### src/rtl/pmod_pattern_checker_rx_settle_filter.sv
// pmod_pattern_checker_rx_settle_filter
//   Brings the asynchronous looped-back byte into the clock domain and
//   commits it once it has been stable long enough.
//   Ports:
//     clk_16mhz  in   system clock
//     rst_n      in   asynchronous active-low reset
//     pmod_rx    in   8-bit looped-back pattern (asynchronous)
//     commit     out  1-cycle strobe: rx_value is a new stable value
//     rx_value   out  synchronised byte (the value being committed on commit)
//     committed  out  most recently committed byte (0x00 after reset)
`timescale 1ns/1ps
module pmod_pattern_checker_rx_settle_filter #(
    parameter int SETTLE_CYCLES = 16
) (
    input  logic       clk_16mhz,
    input  logic       rst_n,
    input  logic [7:0] pmod_rx,
    output logic       commit,
    output logic [7:0] rx_value,
    output logic [7:0] committed
);

    localparam int SW = $clog2(SETTLE_CYCLES + 1);
    localparam logic [SW-1:0] SETTLE_LAST = SW'(SETTLE_CYCLES - 1);

    logic [7:0]    sync1_reg;
    logic [7:0]    sync2_reg;
    logic [7:0]    rx_d_reg;
    logic [SW-1:0] settle_reg;
    logic [SW-1:0] settle_next;
    logic [7:0]    committed_reg;
    logic          changed;

    // Independent 2-FF synchroniser per bit; the settle counter absorbs
    // any bit-to-bit skew between the lanes.
    generate
        for (genvar gi = 0; gi < 8; gi++) begin : g_sync
            always_ff @(posedge clk_16mhz or negedge rst_n) begin
                if (!rst_n) begin
                    sync1_reg[gi] <= 1'b0;
                    sync2_reg[gi] <= 1'b0;
                end else begin
                    sync1_reg[gi] <= pmod_rx[gi];
                    sync2_reg[gi] <= sync1_reg[gi];
                end
            end
        end
    endgenerate

    assign changed = (sync2_reg != rx_d_reg);

    always_comb begin
        settle_next = settle_reg;
        if (changed) begin
            settle_next = '0;
        end else if (settle_reg != SETTLE_LAST) begin
            settle_next = settle_reg + 1'b1;
        end
    end

    // The counter only clears the cycle after a change, so "changed" also
    // gates the strobe: a glitch arriving while the counter sits at its end
    // value must not be committed.
    assign commit    = (settle_reg == SETTLE_LAST) && !changed && (sync2_reg != committed_reg);
    assign rx_value  = sync2_reg;
    assign committed = committed_reg;

    always_ff @(posedge clk_16mhz or negedge rst_n) begin
        if (!rst_n) begin
            rx_d_reg      <= 8'h00;
            settle_reg    <= '0;
            committed_reg <= 8'h00;
        end else begin
            rx_d_reg   <= sync2_reg;
            settle_reg <= settle_next;
            if (commit) begin
                committed_reg <= sync2_reg;
            end
        end
    end

endmodule

### config.mk
export PLATFORM = ihp-sg13g2
export DESIGN_NAME = pmod_pattern_checker_rx_settle_filter
export DESIGN_NICKNAME = d
export VERILOG_FILES = /design/src/rtl/pmod_pattern_checker_rx_settle_filter.sv
export SDC_FILE = /design/constraint.sdc
export NUM_CORES = 1
export LEC_CHECK = 0
export BUFFER_PORTS_ARGS = -buffer_cell sg13g2_buf_2
export CORE_MARGIN = 20
export CORE_UTILIZATION = 25
export CTS_CLUSTER_SIZE = 6
export DETAILED_ROUTE_END_ITERATION = 8
export HOLD_SLACK_MARGIN = 0.15
export PLACE_DENSITY = 0.52
export RECOVER_POWER = 50
export SETUP_SLACK_MARGIN = 0.5
export SLEW_MARGIN = 20
export SYNTH_ARGS = -nofsm -noshare
export SYNTH_HDL_FRONTEND = slang
export SYNTH_SLANG_ARGS = --single-unit
export TNS_END_PERCENT = 5
### constraint.sdc
create_clock -name clk_16mhz -period 1.1 [get_ports clk_16mhz]
set_input_delay 0.055 -clock clk_16mhz [delete_from_list [all_inputs] [get_ports clk_16mhz]]
set_output_delay 0.055 -clock clk_16mhz [all_outputs]
set_load 0.01 [all_outputs]
==> results of run 1 <==
[cells in the mapped netlist]
master,instances
xnor2_1,8
nand3_1,1
nand2_2,1
xor2_1,9
nor2_1,3
and3_1,1
or2_1,1
o21ai_1,1
nor2b_1,2
nor3_2,1
nor3_1,1
nand4_1,3
and4_1,1
a21oi_1,2
mux2_1,8
dfrbpq_1,37
nand2_1,1
nor4_2,2
[worst max-delay path, cell delays in order, from the launching register on]
cell and delay (ns):
dfrbpq_2 0.19, xor2_1 0.11, nor4_2 0.19, nand2_2 0.10, buf_1 0.09, nor3_2 0.10, buf_8 0.12, mux2_1 0.15
[repair_timing]
| item | in CTS | in global routing |
|---|---|---|
| pin swaps | 9 | 2 |
| hold buffers | 9 | 0 |
| hold endpoints to repair | 11 | 0 |
| gates resized for setup | 33 | 1 |
| endpoints found under the setup margin | 27 | 30 |
| setup buffers | 8 | 1 |
[through the flow]
step | instance area [um2] | power (W)
finish | 3420 | 0.00262
global route | 3420 | 0.00271
CTS | 3410 | 0.00264
detailed placement | 2820 | 0.00195
global placement | 2820 | 0.00195
floorplan | 2450 | 0.00190
[where the power goes]
part           switching, W  total, W  internal, W
clock network      0.000301  0.000619     0.000318
logic             0.0000582  0.000151    0.0000923
registers         0.0000125   0.00185      0.00184
[layout make-up]
cell class | instances | area [um2] | area share, %
flip-flops and latches | 37 | 1840 | 53.8
repair buffers | 60 | 787 | 23.0
multi-input cells | 46 | 640 | 18.7
clock buffers | 10 | 138 | 4.03
clock inverters | 3 | 16.3 | 0.477
[cell families (layout without fill, tap and decap cells)]
kind of cell | count (synthesis) | in the layout | synth area share, %
AO/OA/AOI/OAI | 3 | 3 | 1.12
XOR/XNOR | 17 | 17 | 10.1
buffers and inverters | 0 | 73 | 0
flip-flops | 37 | 37 | 74.4
multiplexers | 8 | 8 | 5.96
AND/OR/NAND/NOR | 18 | 18 | 8.41
[layer usage]
metal | vias up | part of all wire [%] | track usage, %
Metal3 | 2 | 46 | 5.42
Metal2 | 379 | 54 | 8.12
Metal1 | 462 | - | -
Metal4 | 0 | 0.17 | 0
Metal5 | - | 0 | 0
[worst paths after layout]
check,start,endpoint,slack (ns),depth (start not counted)
max,rx_value[4],committed[7],-0.07,7
min,sync1_reg[7],rx_value[7],0.19,0
max reg2reg,rx_value[4],committed[7],-0.07,7
min reg2reg,sync1_reg[7],rx_value[7],0.19,0
max in group asynchronous,rst_n,committed[7],0.51,2
min in group asynchronous,rst_n,rx_value[0],0.30,2
==> impl_metrics.tcl, run 1 <==
set metrics [dict create \
    status "complete, but fails checks" \
    violations "negative setup slack" \
    yosysTopAreaCell "dfrbpq_1" \
    numCtsBuffers 9 \
    wirelength_mm 4.21 \
    grt_pass1_wl_mm 6.62 \
    yosys_register_bits 37 \
    areaGrowthSynthToFinish_pct 40.4 \
    cts_root_buf "buf_4" \
    skew_ns 0.00451 \
    placementRows 25 \
    synthTopCellsByArea "dfrbpq_1 (74%), mux2_1 (6.0%), xor2_1 (5.4%), xnor2_1 (4.8%), nor4_2 (1.8%)" \
    clock_tree.buffer_depth 2 \
    clock_latency_ns 0.22 \
    drv_fanout 0 \
    antenna_cells 0 \
    vdd_drop_max_mv 5.02 \
    drv_slew 0 \
    rsz0062_at_grt "yes" \
    syn-num-nets 93 \
    post-route-util_pct 36.8 \
    yosys_warnings 1 \
    synth_top_area_share_pct 74.4 \
    clkTransAtPathRegs_ns 0.04 \
    gp_congestion 0.517 \
    ys_types 18 \
    metal2_length_mm 2.27 \
    min_period_ns 1.17 \
    start_util_pct 26.2 \
    whs_ns 0.194 \
    final_layout_size_suffix_gt1_share_pct 44.2 \
    wl_metal4_um 7 \
    clkSinkCount 37 \
    io_pins 27 \
    fin_setup_tns_ns -0.542 \
    fin_nets 164 \
    finalSetupViolCount 9 \
    num_tap_cells 0 \
    synthCells 83 \
    portBuffers 26 \
    post-dp-hpwl_mm 2.97 \
    critPathLaunchType "register" \
    die_y_um 139 \
    fin_ws_ns -0.0683 \
    p_per_area_nw_per_um2 765 \
    grt_pass1_vias 955 \
    instances_no_fill 156 \
    numPlacedInstances 125 \
    endpoint_kind "register" \
    fmax_mhz 856 \
    initialDrtViolationCount 48 \
    critPathKind "register to register" \
    cts_tree "done" \
    drv_cap 0 \
    cp.required_ns 1.21 \
    post_drt_via_cell_ratio 5.40 \
    grt_usage_pct 3.30 \
    drc 0 \
    gr-total-overflow 0 \
    final_cell_mix "buf_2 (23), dfrbpq_1 (22), buf_1 (15), dfrbpq_2 (15), buf_8 (14)" \
    relSlewSlack_pct 91.5 \
    period_share_pct 106 \
    num_vias 843 \
    p_leak_nw 393 \
    fill_cells 572 \
    final_common_cell "buf_2" \
    die_area_um2 19200 \
    worstMarginPinSlew_ns 0.213 \
    hold_class "register to register" \
    arrival_ns 1.28 \
    antenna_found_initial 0 \
    place_ws_ns -0.0435 \
    firstDrtPassIters 3 \
    ys_seq_area_share_pct 74.4 \
    hold_viol 0 \
    avgSynthCellArea_um2 29.4 \
    syn_area_um2 2440 \
    wl_per_cell_um 27.0 \
    h-tree-depth 3 \
    die_w_um 139 \
    cp_max_fo 8 \
    drtAntennaViolNets 0 \
    route.metal3.wl_mm 1.94 \
    grt_max_degree 9 \
    coreArea_um2 9300 \
]
No activity file was read; power rests on OpenSTA's default activity.
==> inputs of run 2 (changes only) <==
- BUFFER_PORTS_ARGS: -buffer_cell sg13g2_buf_2 -> -buffer_cell sg13g2_buf_4
==> impl_metrics.tcl, run 2 (synthesis gave the netlist of run 1 again) <==
set metrics [dict create \
    start_util_pct 26.2 \
    clock_latency_ns 0.22 \
    worstMarginPinSlew_ns 0.217 \
    clkTransAtPathRegs_ns 0.04 \
    num_tap_cells 0 \
    cts_tree "done" \
    fin_ws_ns -0.0576 \
    hp-start "sync1_reg[5]" \
    final_layout_size_suffix_gt1_share_pct 39.5 \
    holdPathEnd "rx_value[5]" \
    critPathKind "register to output pin" \
    drv_slew 0 \
    critPathLaunchType "register" \
    wirelength_mm 3.95 \
    finalSetupViolCount 1 \
    wl_per_cell_um 25.2 \
    antenna_cells 0 \
    drv_cap 0 \
    rsz0062_at_grt "yes" \
    gr-total-overflow 0 \
    drv_fanout 0 \
    coreArea_um2 9300 \
    num_vias 823 \
    rr_startpoint "settle_reg[0]" \
    whs_ns 0.194 \
    vdd_drop_max_mv 7.73 \
    hold_viol 0 \
    post_drt_via_cell_ratio 5.24 \
    grt_pass1_wl_mm 6.35 \
    reg2regPathDepth 5 \
    fin_setup_tns_ns -0.0576 \
    initialDrtViolationCount 29 \
    period_share_pct 105 \
    h-tree-depth 3 \
    p_per_area_nw_per_um2 761 \
    arrival_ns 1.10 \
    cp.required_ns 1.04 \
    die_w_um 139 \
    fin_nets 162 \
    post-dp-hpwl_mm 2.92 \
    gp_congestion 0.517 \
    drc 0 \
    grt_usage_pct 3.18 \
    violations "negative setup slack" \
    antenna_found_initial 0 \
    areaGrowthSynthToFinish_pct 43.0 \
    p_leak_nw 391 \
    drtAntennaViolNets 0 \
    numCtsBuffers 9 \
    clkSinkCount 37 \
    die_y_um 139 \
    grt_pass1_vias 998 \
    skew_ns 0.00605 \
    grt_max_degree 9 \
    cp_max_fo 3 \
    clock_tree.buffer_depth 2 \
    portBuffers 26 \
    hold_depth 0 \
    final_cell_mix "buf_4 (30), dfrbpq_1 (26), buf_1 (17)" \
    multiInputGateArea_um2 635 \
    ff_latch_area_um2 1830 \
    io_pins 27 \
    status "complete, but fails checks" \
    firstDrtPassIters 4 \
    ff2ff_setup_slack_ns 0.01 \
    hold_class "register to register" \
    cts_root_buf "buf_4" \
    relSlewSlack_pct 91.3 \
    fill_cells 569 \
    placementRows 25 \
    final_common_cell "buf_4" \
    endpoint_kind "output pin" \
    rr_endpoint "committed[5]" \
    min_period_ns 1.16 \
    fmax_mhz 864 \
    die_area_um2 19200 \
]
## run 2: metal layers
metal   wire, um  vias up  global-route usage (%)
Metal5         0        -                       0
Metal4         9        0                       0
Metal3      1880        2                    5.63
Metal2      2060      361                    7.27
Metal1         -      460                       -
## run 2: worst max path at each step
stage                           start           end
after global placement    rx_value[6]  committed[2]
after global routing      rx_value[0]        commit
after detailed placement  rx_value[6]  committed[5]
final                     rx_value[0]        commit
after CTS                 rx_value[3]        commit
after floorplan           rx_value[6]  committed[3]
## run 2: report_power, final
| group | total (W) | switching, W | internal, W |
|---|---|---|---|
| sequential | 0.00185 | 0.0000125 | 0.00184 |
| clock | 0.000656 | 0.000308 | 0.000348 |
| combinational | 0.000146 | 0.0000548 | 0.0000915 |
| total | 0.00265 | 0.000375 | 0.00228 |
## run 2: stage by stage
step                total power (W)  util (%)  cell area [um2]  setup slack, ns  cells
finish                      0.00265      37.5             3490          -0.0576    157
global route                0.00275      37.5             3490           -0.148    157
CTS                         0.00267      36.4             3390          -0.0770    156
detailed placement          0.00197      32.1             2980          -0.0159    128
global placement            0.00197      32.1             2980         -0.00553    128
floorplan                   0.00190         -             2450          -0.0953     83
## run 2: area by class of cell
| class | count | area share (%) |
|---|---|---|
| timing repair buffer | 58 | 24.2 |
| clock inverter | 3 | 0.469 |
| sequential | 37 | 52.6 |
| clock buffer | 13 | 4.58 |
| multi-input combinational | 46 | 18.2 |
## run 2: worst max-delay path: stages, from the launching register on
cell      delay [ns]
dfrbpq_2        0.20
xor2_1          0.10
nor4_2          0.19
nand2_2         0.10
buf_8           0.09
nor3_2          0.08
buf_4           0.12
## run 2: what timing repair did
item | 4_1_cts | 5_1_grt
gates resized for setup | 9 | 15
cloned | 0 | 0
setup buffers | 3 | 1
hold buffers | 9 | 0
hold endpoints to repair | 9 | 0
pin swaps | 5 | 4
endpoints found under the setup margin | 30 | 30
==> inputs of run 3 (changes only) <==
- MAX_ROUTING_LAYER: not set -> Metal4
==> impl_metrics.tcl, run 3 (synthesis gave the netlist of run 1 again) <==
set metrics [dict create \
    grt_pass1_wl_mm 6.38 \
    die_y_um 139 \
    reg2regPathDepth 5 \
    drtAntennaViolNets 0 \
    fill_cells 569 \
    start_util_pct 26.2 \
    num_vias 826 \
    final_common_cell "buf_4" \
    cts_tree "done" \
    hold_viol 0 \
    cts_root_buf "buf_4" \
    areaGrowthSynthToFinish_pct 43.0 \
    p_leak_nw 391 \
    post-dp-hpwl_mm 2.92 \
    drv_slew 0 \
    io_pins 27 \
    finalSetupViolCount 1 \
    grt_pass1_vias 1005 \
    critPathKind "register to output pin" \
    antenna_cells 0 \
    die_w_um 139 \
    initialDrtViolationCount 21 \
    drc 0 \
    hold_depth 0 \
    drv_fanout 0 \
    holdPathEnd "rx_value[5]" \
    skew_ns 0.00543 \
    clock_tree.buffer_depth 2 \
    relSlewSlack_pct 91.3 \
    p_per_area_nw_per_um2 760 \
    min_period_ns 1.15 \
    drv_cap 0 \
    final_layout_size_suffix_gt1_share_pct 39.5 \
    gr-total-overflow 0 \
    crit_start "rx_value[0]" \
    firstDrtPassIters 4 \
    die_area_um2 19200 \
    fmax_mhz 866 \
    grt_max_degree 9 \
    portBuffers 26 \
    grt_usage_pct 4.43 \
    status "complete, but fails checks" \
    endpoint_kind "output pin" \
    final_area_um2 3490 \
    antenna_found_initial 0 \
    violations "negative setup slack" \
    place_ws_ns -0.0159 \
    num_tap_cells 0 \
    wl_per_cell_um 25.2 \
    post_drt_via_cell_ratio 5.26 \
    hold_class "register to register" \
    rr_endpoint "committed[5]" \
    ff2ff_setup_slack_ns 0 \
    vdd_drop_max_mv 7.73 \
    worstMarginPinSlew_ns 0.219 \
    gp_congestion 0.640 \
    coreArea_um2 9300 \
    cp.required_ns 1.04 \
    placementRows 25 \
    clock_latency_ns 0.22 \
    h-tree-depth 3 \
    period_share_pct 105 \
    fin_ws_ns -0.0543 \
    critPathLaunchType "register" \
    dpl-instance-area_um2 2980 \
    numCtsBuffers 9 \
    whs_ns 0.194 \
    clkSinkCount 37 \
    clkTransAtPathRegs_ns 0.04 \
    arrival_ns 1.10 \
    rsz0062_at_grt "yes" \
    wirelength_mm 3.95 \
    final_cell_mix "buf_4 (30), dfrbpq_1 (26), buf_1 (17)" \
    fin_nets 162 \
    cp_max_fo 3 \
    fin_setup_tns_ns -0.0543 \
    rr_startpoint "settle_reg[0]" \
    hp-start "sync1_reg[5]" \
]
[run 3: report_power, final]
group | total [W] | internal, W | switching, W
logic | 0.000147 | 0.0000915 | 0.0000550
clock network | 0.000653 | 0.000348 | 0.000304
registers | 0.00185 | 0.00184 | 0.0000125
total | 0.00265 | 0.00228 | 0.000372
[run 3: cell type report]
class | count | area [um2] | share of cell area, %
Clock inverter | 3 | 16.3 | 0.469
Clock buffer | 13 | 160 | 4.58
Timing Repair Buffer | 58 | 842 | 24.2
Sequential cell | 37 | 1830 | 52.6
Multi-Input combinational cell | 46 | 635 | 18.2
[run 3: timing repair]
item / 4_1_cts / 5_1_grt
resized for setup: 9 / 15
hold buffers: 9 / 0
pin swaps: 5 / 4
setup buffers: 3 / 1
hold endpoints to repair: 9 / 0
gates cloned: 0 / 0
endpoints found under the setup margin: 30 / 30
[run 3: worst max-delay path by stage]
stage / endpoint / slack [ns] / cells after the start
detailed placement: committed[5] / -0.02 / 6
finish: commit / -0.05 / 6
CTS: commit / -0.08 / 6
global placement: committed[2] / -0.006 / 6
floorplan: committed[3] / -0.1 / 5
global route: commit / -0.15 / 6
[run 3: critical path, cell delays in order (launching register included)]
cell,delay (ns)
dfrbpq_2,0.20
xor2_1,0.10
nor4_2,0.19
nand2_2,0.10
buf_8,0.09
nor3_2,0.07
buf_4,0.11
[run 3: through the flow]
step	power [W]	cells	utilization [%]
floorplan	0.00190	83	-
global placement	0.00197	128	32.1
detailed placement	0.00197	128	32.1
CTS	0.00267	156	36.4
global route	0.00275	157	37.5
finish	0.00265	157	37.5
[run 3: per-layer routing]
metal   track usage (%)  routed length, um  up-vias
Metal2             7.34               2090      365
Metal4                0                  3        0
Metal1                -                  -      459
Metal5                -                  0        -
Metal3             5.58               1860        2
